### config.mk
export PLATFORM = asap7
export DESIGN_NAME = reset_sequencer
export DESIGN_NICKNAME = d
export VERILOG_FILES = /design/src/rtl/reset_sequencer.sv
export SDC_FILE = /design/constraint.sdc
export NUM_CORES = 1
export LEC_CHECK = 0
export ABC_AREA = 0
export BUFFER_PORTS_ARGS = -buffer_cell BUFx4_ASAP7_75t_R
export CORE_MARGIN = 1
export CORE_UTILIZATION = 30
export CORNER = WC
export CTS_BUF_LIST = BUFx16f_ASAP7_75t_R
export CTS_CLUSTER_SIZE = 40
export DETAILED_ROUTE_END_ITERATION = 10
export GPL_ROUTABILITY_DRIVEN = 0
export PLACE_DENSITY = 0.59
export SYNTH_ARGS = -nofsm -noshare
export SYNTH_HDL_FRONTEND = slang
export SYNTH_SLANG_ARGS = --single-unit
### constraint.sdc
# times in ps, capacitances in fF
create_clock -name clk -period 352 [get_ports clk]
set_input_delay 70.4 -clock clk [delete_from_list [all_inputs] [get_ports clk]]
set_output_delay 70.4 -clock clk [all_outputs]
set_load 2 [all_outputs]
### src/rtl/reset_sequencer.sv
// reset_sequencer
//   Single-domain reset conditioner and staged release sequencer. Resets
//   are asserted asynchronously by rstn. They are released synchronously,
//   one channel at a time in index order, STAGE_DELAY clocks apart. Release
//   only starts once the board reset request has been clean for
//   FILTER_CYCLES clocks and the clock generator reports lock.
//
// Ports
//   clk            domain clock
//   rstn           asynchronous active-low reset
//   reset_req      async active-high external reset request
//   locked         async clock-generator lock indicator
//   sw_reset       synchronous single-cycle software reset request
//   rstn_out       active-low channel resets, driven straight from flops
//   ready          high once every channel has been released
//   lock_loss_cnt  saturating count of lock losses seen outside HOLD

// Plain flop-chain synchroniser with a selectable reset value.
module reset_sequencer_sync #(
    parameter int   STAGES  = 2,
    parameter logic RST_VAL = 1'b0
) (
    input  logic clk,
    input  logic rstn,
    input  logic d,
    output logic q
);
    logic [STAGES-1:0] chain_q;
    logic [STAGES-1:0] chain_d;

    always_comb begin
        chain_d = {chain_q[STAGES-2:0], d};
    end

    always_ff @(posedge clk or negedge rstn) begin
        if (!rstn) chain_q <= {STAGES{RST_VAL}};
        else       chain_q <= chain_d;
    end

    assign q = chain_q[STAGES-1];
endmodule

module reset_sequencer #(
    parameter int NUM_CHANNELS  = 2,
    parameter int SYNC_STAGES   = 2,
    parameter int FILTER_CYCLES = 16,
    parameter int STAGE_DELAY   = 64
) (
    input  logic                    clk,
    input  logic                    rstn,
    input  logic                    reset_req,
    input  logic                    locked,
    input  logic                    sw_reset,
    output logic [NUM_CHANNELS-1:0] rstn_out,
    output logic                    ready,
    output logic [7:0]              lock_loss_cnt
);
    localparam int FILT_W = $clog2(FILTER_CYCLES + 1);
    localparam int DLY_W  = $clog2(STAGE_DELAY + 1);
    localparam int IDX_W  = (NUM_CHANNELS > 1) ? $clog2(NUM_CHANNELS) : 1;

    typedef enum logic [1:0] {
        HOLD      = 2'd0,
        WAIT_LOCK = 2'd1,
        RELEASE   = 2'd2,
        RUN       = 2'd3
    } state_t;

    logic req_sync;
    logic locked_sync;

    // Request syncs to 1 under reset so the filter cannot count until the
    // real input has propagated; lock syncs to 0 so it must be seen first.
    reset_sequencer_sync #(.STAGES(SYNC_STAGES), .RST_VAL(1'b1)) u_req_sync (
        .clk (clk),
        .rstn(rstn),
        .d   (reset_req),
        .q   (req_sync)
    );

    reset_sequencer_sync #(.STAGES(SYNC_STAGES), .RST_VAL(1'b0)) u_lock_sync (
        .clk (clk),
        .rstn(rstn),
        .d   (locked),
        .q   (locked_sync)
    );

    state_t                  state_q,       state_d;
    logic [FILT_W-1:0]       filt_q,        filt_d;
    logic [DLY_W-1:0]        dly_q,         dly_d;
    logic [IDX_W-1:0]        idx_q,         idx_d;
    logic [NUM_CHANNELS-1:0] rstn_out_q,    rstn_out_d;
    logic                    ready_q,       ready_d;
    logic [7:0]              cnt_q,         cnt_d;
    logic                    locked_prev_q, locked_prev_d;

    logic filt_ok;
    logic lock_fall;
    logic abort;

    always_comb begin
        filt_ok   = (filt_q == FILT_W'(FILTER_CYCLES));
        lock_fall = locked_prev_q & ~locked_sync;
        abort     = (state_q != HOLD) && (req_sync || sw_reset || lock_fall);

        locked_prev_d = locked_sync;
        state_d       = state_q;
        dly_d         = dly_q;
        idx_d         = idx_q;
        rstn_out_d    = rstn_out_q;
        ready_d       = ready_q;
        cnt_d         = cnt_q;

        // Filter runs in every state; only the HOLD exit looks at it.
        filt_d = filt_q;
        if (req_sync || sw_reset) filt_d = '0;
        else if (!filt_ok)        filt_d = filt_q + 1'b1;

        if (lock_fall && (state_q != HOLD) && (cnt_q != 8'hFF))
            cnt_d = cnt_q + 8'd1;

        if (abort) begin
            // Abort outranks a release scheduled on the same edge.
            state_d    = HOLD;
            rstn_out_d = '0;
            ready_d    = 1'b0;
            idx_d      = '0;
            dly_d      = '0;
            filt_d     = '0;
        end else begin
            case (state_q)
                HOLD: begin
                    rstn_out_d = '0;
                    ready_d    = 1'b0;
                    // A request arriving right as the filter saturates
                    // restarts the filter rather than leaking through.
                    if (filt_ok && !req_sync && !sw_reset) state_d = WAIT_LOCK;
                end
                WAIT_LOCK: begin
                    idx_d = '0;
                    dly_d = '0;
                    if (locked_sync) state_d = RELEASE;
                end
                RELEASE: begin
                    if (dly_q == DLY_W'(STAGE_DELAY - 1)) begin
                        dly_d = '0;
                        idx_d = idx_q + 1'b1;
                        for (int i = 0; i < NUM_CHANNELS; i++)
                            if (idx_q == IDX_W'(i)) rstn_out_d[i] = 1'b1;
                        if (idx_q == IDX_W'(NUM_CHANNELS - 1)) begin
                            ready_d = 1'b1;
                            state_d = RUN;
                        end
                    end else begin
                        dly_d = dly_q + 1'b1;
                    end
                end
                RUN: ;
                default: state_d = HOLD;
            endcase
        end
    end

    always_ff @(posedge clk or negedge rstn) begin
        if (!rstn) begin
            state_q       <= HOLD;
            filt_q        <= '0;
            dly_q         <= '0;
            idx_q         <= '0;
            rstn_out_q    <= '0;
            ready_q       <= 1'b0;
            cnt_q         <= '0;
            locked_prev_q <= 1'b0;
        end else begin
            state_q       <= state_d;
            filt_q        <= filt_d;
            dly_q         <= dly_d;
            idx_q         <= idx_d;
            rstn_out_q    <= rstn_out_d;
            ready_q       <= ready_d;
            cnt_q         <= cnt_d;
            locked_prev_q <= locked_prev_d;
        end
    end

    assign rstn_out      = rstn_out_q;
    assign ready         = ready_q;
    assign lock_loss_cnt = cnt_q;
endmodule

### asap7_excerpts/config.mk
# Excerpt of asap7/config.mk
# A value set with ?= is a default, which the design's own settings replace.
export DONT_USE_CELLS          = *x1p*_ASAP7* *xp*_ASAP7*
export DONT_USE_CELLS          += SDF* ICG*
export MIN_ROUTING_LAYER       ?= M2
export MIN_CLK_ROUTING_LAYER   ?= M4
export MAX_ROUTING_LAYER       ?= M7
### asap7_excerpts/tech.lef
# Excerpt of asap7/lef/asap7_tech_1x_201209.lef
LAYER M1
  TYPE ROUTING ;
  DIRECTION VERTICAL ;
  PITCH 0.036 ;
  WIDTH 0.018 ;
END M1
LAYER M2
  TYPE ROUTING ;
  DIRECTION HORIZONTAL ;
  WIDTH 0.018 ;
  PITCH 0.045 0.036 ;
END M2
LAYER M3
  TYPE ROUTING ;
  DIRECTION VERTICAL ;
  PITCH 0.036 ;
  WIDTH 0.018 ;
END M3
LAYER M4
  TYPE ROUTING ;
  DIRECTION HORIZONTAL ;
  PITCH 0.048 ;
  WIDTH 0.024 ;
END M4
LAYER M5
  TYPE ROUTING ;
  DIRECTION VERTICAL ;
  PITCH 0.048 ;
  WIDTH 0.024 ;
END M5
LAYER M6
  TYPE ROUTING ;
  DIRECTION HORIZONTAL ;
  PITCH 0.064 ;
  WIDTH 0.032 ;
END M6
LAYER M7
  TYPE ROUTING ;
  DIRECTION VERTICAL ;
  PITCH 0.064 ;
  WIDTH 0.032 ;
  TYPE ROUTING ;
  DIRECTION VERTICAL ;
END M7
# Excerpt of asap7/lef/asap7sc7p5t_28_R_1x_220121a.lef
SITE asap7sc7p5t
  CLASS CORE ;
  SIZE 0.054 BY 0.270 ;
END asap7sc7p5t
### asap7_excerpts/setRC.tcl
# Excerpt of asap7/setRC.tcl
# Resistance in kohm and capacitance in fF, per um of wire. Final timing uses extracted values instead.
set_layer_rc -layer M2 -resistance 4.62311E-02 -capacitance 1.84542E-01
set_layer_rc -layer M3 -resistance 3.63251E-02 -capacitance 1.53955E-01
set_layer_rc -layer M4 -resistance 2.03083E-02 -capacitance 1.89434E-01
set_layer_rc -layer M5 -resistance 1.93005E-02 -capacitance 1.71593E-01
set_layer_rc -layer M6 -resistance 1.18619E-02 -capacitance 1.76146E-01
set_layer_rc -layer M7 -resistance 1.25311E-02 -capacitance 1.47030E-01
set_wire_rc -signal -resistance 3.23151E-02 -capacitance 1.73323E-01
set_wire_rc -clock -resistance 5.13971E-02 -capacitance 1.44549E-01
### asap7_excerpts/cells.lib
/* An excerpt, not the whole library; the values are those that the flow read. Cells: for some kinds
   of gate, the type with the most total area after synthesis of the first run. It also covers part
   of the worst setup path after synthesis of the first run. Delay tables are given for some arcs of
   that path. Where several tables fit an arc's edges, the slowest sets its delay; tables that set
   no delay on this path are left out. Units and nominal conditions, the same in each file, are
   given once. Everything else is left out. */
/* asap7/lib/NLDM/asap7sc7p5t_INVBUF_RVT_SS_nldm_220122.lib.gz */
library (asap7sc7p5t_INVBUF_RVT_SS_nldm_211120) {
  delay_model : table_lookup;
  capacitive_load_unit (1,ff);
  leakage_power_unit : "1pW";
  time_unit : "1ps";
  voltage_unit : "1V";
  nom_temperature : 100;
  nom_voltage : 0.63;
  operating_conditions (PVT_0P63V_100C) {
    process : 1;
    temperature : 100;
    voltage : 0.63;
  }
  cell (INVx1_ASAP7_75t_R) {
    area : 0.04374;
    leakage_power () {
      value : 707.158;
    }
    pin (Y) {
      direction : output;
      function : "!A";
      max_capacitance : 46.08;
    }
    pin (A) {
      direction : input;
      capacitance : 0.578766;
    }
  }
}
/* asap7/lib/NLDM/asap7sc7p5t_OA_RVT_SS_nldm_211120.lib.gz */
library (asap7sc7p5t_OA_RVT_SS_nldm_211120) {
  lu_table_template (delay_template_7x7_x1) {
    variable_1 : input_net_transition;
    variable_2 : total_output_net_capacitance;
  }
  cell (OAI21x1_ASAP7_75t_R) {
    area : 0.11664;
    leakage_power () {
      value : 1909.21;
    }
    pin (Y) {
      direction : output;
      function : "(!A1 * !A2) + (!B)";
      max_capacitance : 46.08;
    }
    pin (A1) {
      direction : input;
      capacitance : 1.02824;
    }
    pin (A2) {
      direction : input;
      capacitance : 0.874367;
    }
    pin (B) {
      direction : input;
      capacitance : 1.16756;
    }
  }
  cell (OAI22x1_ASAP7_75t_R) {
    area : 0.1458;
    pin (Y) {
      direction : output;
      function : "(!A1 * !A2) + (!B1 * !B2)";
      max_capacitance : 46.08;
      timing () {
        related_pin : "B1";
        timing_sense : negative_unate;
        timing_type : combinational;
        when : "(A1 * A2 * !B2)";
        cell_rise (delay_template_7x7_x1) {
          index_1 ("5, 10, 20, 40, 80, 160, 320");
          index_2 ("0.72, 1.44, 2.88, 5.76, 11.52, 23.04, 46.08");
          values ( \
            "17.5469, 22.1594, 31.334, 49.6204, 86.1045, 159.027, 304.775", \
            "18.8834, 23.5137, 32.7026, 51.0066, 87.5081, 160.437, 306.186", \
            "21.4183, 26.0464, 35.296, 53.5923, 90.1207, 163.023, 308.798", \
            "25.8588, 31.0012, 40.3159, 58.6152, 95.2696, 168.06, 313.932", \
            "32.1424, 38.3522, 49.3085, 68.9248, 105.445, 177.841, 324.099", \
            "40.5067, 48.3153, 62.1401, 85.7959, 125.203, 198.201, 343.724", \
            "52.0339, 62.1204, 79.6575, 108.996, 157.703, 239.497, 384.54" \
          );
        }
      }
    }
    pin (A1) {
      direction : input;
      capacitance : 0.986373;
    }
    pin (A2) {
      direction : input;
      capacitance : 1.12479;
    }
    pin (B1) {
      direction : input;
      capacitance : 0.900174;
    }
    pin (B2) {
      direction : input;
      capacitance : 1.03847;
    }
  }
}
/* asap7/lib/NLDM/asap7sc7p5t_SEQ_RVT_SS_nldm_220123.lib */
library (asap7sc7p5t_SEQ_RVT_SS_nldm_220123) {
  cell (DFFASRHQNx1_ASAP7_75t_R) {
    area : 0.37908;
    leakage_power () {
      value : 4004.39;
    }
    pin (QN) {
      direction : output;
      function : "IQN";
      max_capacitance : 46.08;
    }
    pin (CLK) {
      direction : input;
      capacitance : 0.433982;
    }
    pin (D) {
      direction : input;
      capacitance : 0.527811;
    }
    pin (RESETN) {
      direction : input;
      capacitance : 0.704025;
    }
    pin (SETN) {
      direction : input;
      capacitance : 1.02641;
    }
    ff (IQN,IQNN) {
      clear : "!SETN";
      clocked_on : "CLK";
      next_state : "!D";
      preset : "!RESETN";
    }
  }
}
/* asap7/lib/NLDM/asap7sc7p5t_SIMPLE_RVT_SS_nldm_211120.lib.gz */
library (asap7sc7p5t_SIMPLE_RVT_SS_nldm_211120) {
  lu_table_template (delay_template_7x7_x1) {
    variable_1 : input_net_transition;
    variable_2 : total_output_net_capacitance;
  }
  cell (OR3x1_ASAP7_75t_R) {
    area : 0.08748;
    leakage_power () {
      value : 1201.74;
    }
    pin (Y) {
      direction : output;
      function : "(A) + (B) + (C)";
      max_capacitance : 46.08;
    }
    pin (A) {
      direction : input;
      capacitance : 0.549179;
    }
    pin (B) {
      direction : input;
      capacitance : 0.510903;
    }
    pin (C) {
      direction : input;
      capacitance : 0.511424;
    }
  }
  cell (OR5x1_ASAP7_75t_R) {
    area : 0.11664;
    pin (Y) {
      direction : output;
      function : "(A) + (B) + (C) + (D) + (E)";
      max_capacitance : 46.08;
      timing () {
        related_pin : "D";
        timing_sense : positive_unate;
        timing_type : combinational;
        cell_fall (delay_template_7x7_x1) {
          index_1 ("5, 10, 20, 40, 80, 160, 320");
          index_2 ("0.72, 1.44, 2.88, 5.76, 11.52, 23.04, 46.08");
          values ( \
            "69.546, 76.6316, 87.8139, 105.88, 136.812, 193.92, 305.612", \
            "70.6704, 77.7571, 88.9359, 107.023, 137.926, 195.044, 306.767", \
            "72.6214, 79.7066, 90.896, 108.955, 139.894, 196.992, 308.696", \
            "75.9131, 82.9926, 94.1743, 112.245, 143.154, 200.287, 311.997", \
            "81.584, 88.6694, 99.8168, 117.873, 148.839, 205.947, 317.661", \
            "89.0666, 96.4455, 108.16, 126.682, 158.154, 215.469, 327.197", \
            "99.0578, 106.962, 119.133, 138.457, 170.528, 228.652, 341.015" \
          );
        }
      }
    }
    pin (A) {
      direction : input;
      capacitance : 0.483058;
    }
    pin (B) {
      direction : input;
      capacitance : 0.434739;
    }
    pin (C) {
      direction : input;
      capacitance : 0.433194;
    }
    pin (D) {
      direction : input;
      capacitance : 0.434474;
    }
    pin (E) {
      direction : input;
      capacitance : 0.47167;
    }
  }
}
Use of the excerpt's cells after synthesis of the first run

Instances and area:

| library cell                  | number | area of all instances (µm²) |
|---|---|---|
| DFFASRHQNx1                   | 30     | 11.372 |
| OR3x1                         | 14     | 1.225 |
| INVx1                         | 23     | 1.006 |
| OAI21x1                       | 7      | 0.816 |
| OAI22x1                       | 2      | 0.292 |
| OR5x1                         | 1      | 0.117 |
| types not in the excerpt (22) | 74     | 7.363 |
| total                         | 151    | 22.191 |

Worst setup path after synthesis of the first run, arc by arc

Ideal clock, no wire load.

Path type: reg-to-reg
Clock arrival at the launching flip-flop: 0.0 ps

Arcs:

| library cell | timing arc | transitions  | slew at the input (ps) | fanout | load capacitance (fF) | cell delay (ps) |
|---|---|---|---|---|---|---|
| DFFASRHQNx1  | CLK to QN  | rise to fall | 0.0                    | 4      | 2.73                  | 100.5 |
| OR5x1        | D to Y     | fall to fall | 58.5                   | 3      | 1.90                  | 89.2 |
| OR3x1        | C to Y     | fall to fall | 39.2                   | 2      | 1.60                  | 56.3 |
| AND3x2       | C to Y     | fall to fall | 28.2                   | 4      | 2.34                  | 37.3 |
| OR3x1        | C to Y     | fall to fall | 18.2                   | 2      | 1.78                  | 53.6 |
| OAI22x1      | B1 to Y    | fall to rise | 29.4                   | 1      | 0.53                  | 22.2 |

Arrival time: 359.2 ps
Required time: 312.8 ps
Path slack: -46.4 ps

==> run summary, run 1 <==
Status: finished, violations left
Failing checks: setup timing
Via density: 5.162
Placed Area: 28.23 um^2
Crit-path max FO: 4
Final Non-Filler Cells: 291
Pleak: 366.2 nW
PD cells: 5602 nW/um^2
Library cells used by synthesis: 28
Wire length on M2: 164 um
Placed Cells: 279
Fillers: 372
# nets final: 233
Final hold violations: 0
Setup crit start kind: flop
Highest Clock Rate: 2712 MHz
WL final: 377 um
Flip-flop and latch count after synthesis: 30
Rows: 31
Synthesis Warnings: 1
Max Root-Sink Buffers: 2
Finished Cell Area: 30.33 um^2
R2R setup slack: -17 ps
Hpwl dp: 288.9 um
Worst hold path depth: 1
Min-delay src: reset_req
Die area: 112.4 um^2
Routed M3 length: 179 um
Root buffer cell: BUFx16f
M4 routed WL: 25 um
ANT cells: 0
Highest routed layer: M5
RSZ-0062 raised after global routing: true
Worst slew pin tran: 114.9 ps
Worst hold path type: input port to flop
Largest net degree at the start of global routing: 31
CTS Sinks: 30
Mean Syn Cell Area: 0.1470 um^2
Worst Path Arrival: 388 ps
Final-report max-slew violation count: 0
Mapped Cells: 151
Overall track demand over capacity in global routing: 0.04459
First-pass GRT wire length: 639 um
First drt pass iteration count: 3
CTS tree: done
Starting Density: 0.3107
Crit end category: flop
Number of global-route vias before repair: 1,484
Worst slew margin: 0.6409
DRC viols: 0
Clock Skews: 3.272 ps
R2R Path Start: dly_q[0]$_DFFE_PN0P_
Post-layout util: 0.4247
Seq/Total Area, Yosys: 0.5125
Final WS setup: -16.67 ps
Share of post-route cells with drive strength above 1: 0.3537
Floorplan die width: 10.60 um
Final Critical Period: 368.7 ps
Hold Buf Count CTS: 0
Buffers added on ports: 15
RR Endpoint: idx_q$_DFFE_PN0P_
Final period util: 1.047
MaxCap Viol Count: 0
# H-tree levels: 2
DIE HEIGHT: 10.60 um
Final ANT Viol Nets: 0
Layout overhead on the synthesized area: 36.66%
Initial DRC count: 35
WP data required: 372 ps
Total gr overflow: 0
Crit Path Class: flop to flop
WHS Endpoint: u_req_sync.chain_q[0]$_DFF_PN1_
Max VDD drop: 2067 uV
# setup viols final: 7
Num CTS Buffers: 5
Clk Latency, worst-skew pair: 55 ps
Worst reg-to-reg path cell count: 5
Routed via count: 1,502
Clock-pin slew on the worst setup and hold paths: 13 ps
I/O pin cnt: 16
Core Area: 71.41 um^2
WL/cell: 1.296 um
Mapped cell area: 22.19 um^2
-- critical path, stage by stage, from the launching register on --
cell and delay (ps):
DFFASRHQNx1 92, OR5x1 79, OR3x1 51, AND3x2 35, OR3x1 54, OAI22x1 23
-- timing repair --
item | in CTS | in global routing
pin swaps | 3 | 9
setup endpoints to repair | 11 | 14
endpoints found under the hold margin | 0 | 0
gates resized for setup | 2 | 0
setup buffers | 0 | 4
-- power breakdown --
| part | switching (mW) | internal (mW) | leakage, nW |
|---|---|---|---|
| sequential | 0.000513 | 0.0485 | 58.9 |
| clock | 0.0346 | 0.0778 | 37.1 |
| combinational | 0.00533 | 0.00279 | 270 |
| total | 0.0404 | 0.129 | 366 |
-- state kept, by name (all words and copies together), names as in the netlist --
name and cells:
rstn_out 2, state_q 2, u_req_sync.chain_q 2, dly_q 7, filt_q 5, locked_prev_q 1, lock_loss_cnt 8, u_lock_sync.chain_q 2
idx_q 1
-- synthesized netlist by cell type (all sizes together) --
cell type  number  area, um^2
OA21            5      0.5103
AOI21           2      0.2333
OR5             1      0.1166
TIEHI           1     0.04374
AND2            8      0.6998
AND4            3      0.3062
INV            24       1.079
AO21            7      0.6269
OR2             5      0.4374
NAND2           8      0.6998
DFFASRHQN      30       11.37
NAND3           1      0.1604
XNOR2           4      0.6561
AO22            1      0.1312
AND3           11       1.006
OR3            14       1.225
XOR2            1      0.1604
NOR2            9      0.7873
OAI21           7      0.8165
BUF             4      0.5103
OAI22           2      0.2916
OA211           1      0.1166
OR4             2      0.2041
-- per-layer routing --
layer,GRT usage,vias up
M1,-,614
M4,0.02213,10
M7,0,-
M3,0.08775,47
M6,0,0
M5,0.01397,0
M2,0.09475,831
-- kinds of logic (layout without fill, tap and decap cells) --
| family | Yosys count | count (layout) | synth area share |
|---|---|---|---|
| AO/OA/AOI/OAI | 25 | 25 | 0.1229 |
| XOR/XNOR | 5 | 5 | 0.03679 |
| flip-flops | 30 | 30 | 0.5125 |
| other | 1 | 30 | 0.001971 |
| buffers and inverters | 28 | 77 | 0.07162 |
| AND/OR/NAND/NOR | 62 | 62 | 0.2543 |
-- layout make-up --
class                           count  area [um^2]  area share
Clock buffer                        5        1.604     0.05288
Clock inverter                      3       0.1604    0.005288
Inverter                           24        1.079     0.03558
Multi-Input combinational cell     92        9.200      0.3034
Sequential cell                    30        11.37      0.3750
Tap cell                           62        1.808     0.05962
Tie cell                           30        1.312     0.04327
Timing Repair Buffer               45        3.791      0.1250
-- through the flow --
step	setup slack (ps)	power [mW]	TNS [ps]	hold slack, ps
3_5_place_dp	-20.59	0.05810	-121.9	67.64
2_1_floorplan	-45.90	0.05451	-359.5	27.56
5_1_grt	-26.15	0.1754	-156.6	27.76
3_3_place_gp	-17.03	0.05806	-103.4	67.98
4_1_cts	-17.30	0.1714	-80.51	29.44
6_report	-16.67	0.1699	-87.78	29.84
-- worst max path at each step --
stage / start / to / slack, ps / depth (start not counted)
CTS: dly_q[0]$_DFFE_PN0P_ / idx_q$_DFFE_PN0P_ / -17 / 5
finish: dly_q[0]$_DFFE_PN0P_ / idx_q$_DFFE_PN0P_ / -17 / 5
global placement: dly_q[0]$_DFFE_PN0P_ / idx_q$_DFFE_PN0P_ / -17 / 5
global route: dly_q[0]$_DFFE_PN0P_ / idx_q$_DFFE_PN0P_ / -26 / 5
floorplan: dly_q[0]$_DFFE_PN0P_ / idx_q$_DFFE_PN0P_ / -46 / 5
detailed placement: dly_q[0]$_DFFE_PN0P_ / idx_q$_DFFE_PN0P_ / -21 / 5
-- layout by cell type, fill, tap and decap left out, types with 2 or more instances in the layout --
| cell type | synthesis | final |
|---|---|---|
| OR3x1 | 14 | 14 |
| OAI21x1 | 7 | 7 |
| AND2x2 | 8 | 8 |
| BUFx16f | 0 | 5 |
| AO21x1 | 6 | 5 |
| TIEHIx1 | 1 | 30 |
| AND3x2 | 3 | 3 |
| NAND2x1 | 8 | 8 |
| OR2x2 | 5 | 5 |
| BUFx3 | 0 | 5 |
| AND4x1 | 3 | 3 |
| OAI22x1 | 2 | 2 |
| INVx1 | 23 | 24 |
| OR4x1 | 2 | 2 |
| OA21x2 | 5 | 5 |
| AO21x2 | 1 | 2 |
| NOR2x1 | 9 | 9 |
| AOI21x1 | 2 | 2 |
| XNOR2x2 | 3 | 3 |
| INVx2 | 0 | 2 |
| BUFx2 | 1 | 25 |
| DFFASRHQNx1 | 30 | 30 |
| AND3x1 | 8 | 8 |
| BUFx4 | 0 | 15 |
No activity file was read; power rests on OpenSTA's default activity.
==> inputs of run 2 (changes only) <==
- SKIP_CTS_REPAIR_TIMING: not set -> 1
==> run summary, run 2 (synthesis gave the netlist of run 1 again) <==
Status: finished, violations left
Failing checks: setup timing
Slowest stage delay, CP: 92 ps
Cell repeated most along the worst path: OR3x1
Setup crit start kind: flop
Clk Latency, worst-skew pair: 55 ps
Placed Area: 28.23 um^2
PD cells: 5603 nW/um^2
WL final: 377 um
Buffers added on ports: 15
Final Non-Filler Cells: 291
Max Root-Sink Buffers: 2
CTS Sinks: 30
Largest net degree at the start of global routing: 31
Final period util: 1.048
Final ANT Viol Nets: 0
Starting Density: 0.3107
Fillers: 372
Clock Skews: 3.276 ps
DIE HEIGHT: 10.60 um
Clk pwr share: 0.662
Seq pwr share: 0.289
# nets final: 233
Worst Path Arrival: 388 ps
Final-report max-slew violation count: 0
Worst slew pin tran: 114.9 ps
Share of post-route cells with drive strength above 1: 0.3537
Critical-path cell list: OR5x1, OR3x1, AND3x2, OR3x1, OAI22x1
# setup viols final: 7
DRC viols: 0
Worst hold path type: input port to flop
Worst slew margin: 0.6409
MaxCap Viol Count: 0
Most frequent cells in the layout: DFFASRHQNx1, TIEHIx1, BUFx2
Total power: 0.1699 mW
Max VDD drop: 2067 uV
Hpwl dp: 288.9 um
Final WS setup: -16.81 ps
Clock-pin slew on the worst setup and hold paths: 13 ps
Crit-path max FO: 4
Routed via count: 1,504
Psw: 0.04046 mW
Combinational share of power: 0.049
First drt pass iteration count: 3
RSZ-0062 raised after global routing: true
Final Critical Period: 368.8 ps
Initial DRC count: 38
Highest Clock Rate: 2711 MHz
WP data required: 372 ps
Switch share: 0.2381
Die area: 112.4 um^2
Post-Place Setup Slack: -20.59 ps
I/O pin cnt: 16
Final hold violations: 0
Floorplan die width: 10.60 um
WL/cell: 1.296 um
Largest register FFs: 8
Pleak: 366.2 nW
Root buffer cell: BUFx16f
WHS: 29.84 ps
# H-tree levels: 2
Power Internal: 0.1291 mW
Placed Cells: 279
Crit Path Class: flop to flop
Total gr overflow: 0
Slowest-stage cell, CP: DFFASRHQNx1
Core Area: 71.41 um^2
Crit end category: flop
CTS tree: done
First-pass GRT wire length: 640 um
ANT cells: 0
Overall track demand over capacity in global routing: 0.04466
Number of global-route vias before repair: 1,484
Num CTS Buffers: 5
Via density: 5.168
Finished Cell Area: 30.33 um^2
Layout overhead on the synthesized area: 36.66%
Rows: 31
run 2: critical path: cells and delay by family, from the launching register on:
| family | cells | cell delay [ps] |
|---|---|---|
| simple gates | 4 | 219 |
| flops | 1 | 92 |
| compound gates | 1 | 23 |
run 2: final cells by class:
cell class | count | area [um^2] | area share
clock inverters | 3 | 0.1604 | 0.005288
repair buffers | 45 | 3.791 | 0.1250
clock buffers | 5 | 1.604 | 0.05288
well taps | 62 | 1.808 | 0.05962
inverters | 24 | 1.079 | 0.03558
multi-input cells | 92 | 9.200 | 0.3034
flip-flops and latches | 30 | 11.37 | 0.3750
tie cells | 30 | 1.312 | 0.04327
run 2: power by group through the flow:
stage / clock (mW) / combinational (mW) / sequential (mW)
floorplan: 0 / 0.00439 / 0.0501
global placement: 0 / 0.00823 / 0.0498
detailed placement: 0 / 0.00827 / 0.0498
CTS: 0.114 / 0.00828 / 0.0491
global route: 0.117 / 0.00897 / 0.0491
finish: 0.112 / 0.00839 / 0.0490
run 2: worst paths after layout:
check | depth (start not counted) | from | slack, ps | endpoint
setup / recovery | 5 | dly_q[0]$_DFFE_PN0P_ | -17 | idx_q$_DFFE_PN0P_
hold / removal | 1 | reset_req | 30 | u_req_sync.chain_q[0]$_DFF_PN1_
setup reg to reg | 5 | dly_q[0]$_DFFE_PN0P_ | -17 | idx_q$_DFFE_PN0P_
hold reg to reg | 1 | u_lock_sync.chain_q[0]$_DFF_PN0_ | 68 | u_lock_sync.chain_q[1]$_DFF_PN0_
max in group asynchronous | 1 | rstn | 247 | u_req_sync.chain_q[1]$_DFF_PN1_
min in group asynchronous | 1 | rstn | 38 | lock_loss_cnt[1]$_DFFE_PN0P_
run 2: layer usage:
layer | wire (um) | part of all wire | vias to the layer above | GRT usage
M2 | 164 | 0.44 | 833 | 0.09508
M4 | 25 | 0.066 | 10 | 0.02213
M7 | 0 | 0 | - | 0
M6 | 0 | 0 | 0 | 0
M5 | 6 | 0.016 | 0 | 0.01397
M3 | 180 | 0.48 | 47 | 0.08775
M1 | - | - | 614 | -
run 2: stage by stage:
stage / util / TNS (ps)
after global placement: 0.3953 / -103.4
final: 0.4247 / -90.13
after detailed placement: 0.3953 / -121.9
after CTS: 0.4200 / -134.5
after global routing: 0.4247 / -159.2
after floorplan: - / -359.5
==> inputs of run 3 (changes only) <==
--- a/config.mk
+++ b/config.mk
@@ -16,3 +16,2 @@
 export GPL_ROUTABILITY_DRIVEN = 0
-export PLACE_DENSITY = 0.59
 export SKIP_CTS_REPAIR_TIMING = 1
--- a/constraint.sdc
+++ b/constraint.sdc
@@ -4,2 +4,2 @@
 set_output_delay 70.4 -clock clk [all_outputs]
-set_load 2 [all_outputs]
+set_load 0.5 [all_outputs]
==> run summary, run 3 (synthesis gave the netlist of run 1 again) <==
Status: finished, violations left
Failing checks: setup timing
Hpwl dp: 279.4 um
Max Root-Sink Buffers: 2
Final Critical Period: 371.4 ps
DIE HEIGHT: 10.60 um
Routed M3 length: 178 um
Psw: 0.04066 mW
Clock-pin slew on the worst setup and hold paths: 14 ps
Switch share: 0.2393
Total gr overflow: 0
# H-tree levels: 2
Clk Latency, worst-skew pair: 55 ps
Clk pwr share: 0.663
Clock Skews: 3.270 ps
CTS tree: done
I/O pin cnt: 16
WL/cell: 1.270 um
Final ANT Viol Nets: 0
Crit-path max FO: 4
First-pass GRT wire length: 625 um
DRC viols: 0
Overall track demand over capacity in global routing: 0.04449
Highest routed layer: M5
Number of global-route vias before repair: 1,447
MaxCap Viol Count: 0
M4 routed WL: 33 um
WHS: 29.59 ps
WP data required: 371 ps
Largest register FFs: 8
Most frequent cells in the layout: DFFASRHQNx1, TIEHIx1, BUFx2
Root buffer cell: BUFx16f
Highest Clock Rate: 2692 MHz
Post-Place Setup Slack: -18.78 ps
Combinational share of power: 0.048
Routed via count: 1,545
Final-report max-slew violation count: 0
PD cells: 5573 nW/um^2
ANT cells: 0
Num CTS Buffers: 5
Via density: 5.273
Final hold violations: 0
Wire length on M2: 149 um
Rows: 31
# nets final: 235
Total power: 0.1699 mW
Setup crit start kind: flop
Buffers added on ports: 15
Pleak: 371.9 nW
# setup viols final: 7
RSZ-0062 raised after global routing: true
Post-layout util: 0.4269
WL final: 372 um
Seq pwr share: 0.289
CTS Sinks: 30
Die area: 112.4 um^2
Worst Path Arrival: 390 ps
Power Internal: 0.1289 mW
Final WS setup: -19.44 ps
Starting Density: 0.3107
Share of post-route cells with drive strength above 1: 0.3593
Crit Path Class: flop to flop
Initial DRC count: 45
Worst slew pin tran: 115.3 ps
Largest net degree at the start of global routing: 31
Floorplan die width: 10.60 um
Layout overhead on the synthesized area: 37.38%
Crit end category: flop
Core Area: 71.41 um^2
Final period util: 1.055
Worst hold path type: input port to flop
Worst slew margin: 0.6398
First drt pass iteration count: 2
Max VDD drop: 1984 uV
run 3: stage by stage:
stage               TNS [ps]  instance area [um^2]  instances
CTS                   -122.9                 29.92        286
floorplan             -358.3                 23.46        180
global placement      -85.54                 28.15        278
global route          -164.9                 30.49        293
detailed placement    -114.9                 28.15        278
finish                -89.06                 30.49        293
run 3: final timing paths:
check	start	to	slack, ps	cells past startpoint
min reg2reg	u_req_sync.chain_q[0]$_DFF_PN1_	u_req_sync.chain_q[1]$_DFF_PN1_	68	1
max	dly_q[4]$_DFFE_PN0P_	idx_q$_DFFE_PN0P_	-19	5
min	reset_req	u_req_sync.chain_q[0]$_DFF_PN1_	30	1
max in group asynchronous	rstn	u_req_sync.chain_q[0]$_DFF_PN1_	247	1
min in group asynchronous	rstn	lock_loss_cnt[1]$_DFFE_PN0P_	39	1
max reg2reg	dly_q[4]$_DFFE_PN0P_	idx_q$_DFFE_PN0P_	-19	5
run 3: metal layers:
metal  up-vias  GRT usage
M1         617          -
M2         849    0.09606
M3          69    0.08270
M4          10    0.02395
M5           0    0.01699
M6           0          0
M7           -          0
run 3: power groups by stage:
stage	clock network (mW)	logic, mW	registers, mW
after floorplan	0	0.00439	0.0501
after global placement	0	0.00807	0.0498
after detailed placement	0	0.00813	0.0498
after CTS	0.114	0.00813	0.0491
after global routing	0.117	0.00880	0.0491
final	0.113	0.00818	0.0491
run 3: layout make-up:
class                           count  area (um^2)
Timing Repair Buffer               47        3.951
Sequential cell                    30        11.37
Inverter                           24        1.079
Tie cell                           30        1.312
Tap cell                           62        1.808
Multi-Input combinational cell     92        9.200
Clock inverter                      3       0.1604
Clock buffer                        5        1.604
Fill cell                         362        40.93
run 3: critical path: stages (launching register included):
cell	delay (ps)
DFFASRHQNx1	89
OR5x1	82
OR3x1	52
AND3x2	35
OR3x1	55
OAI22x1	23
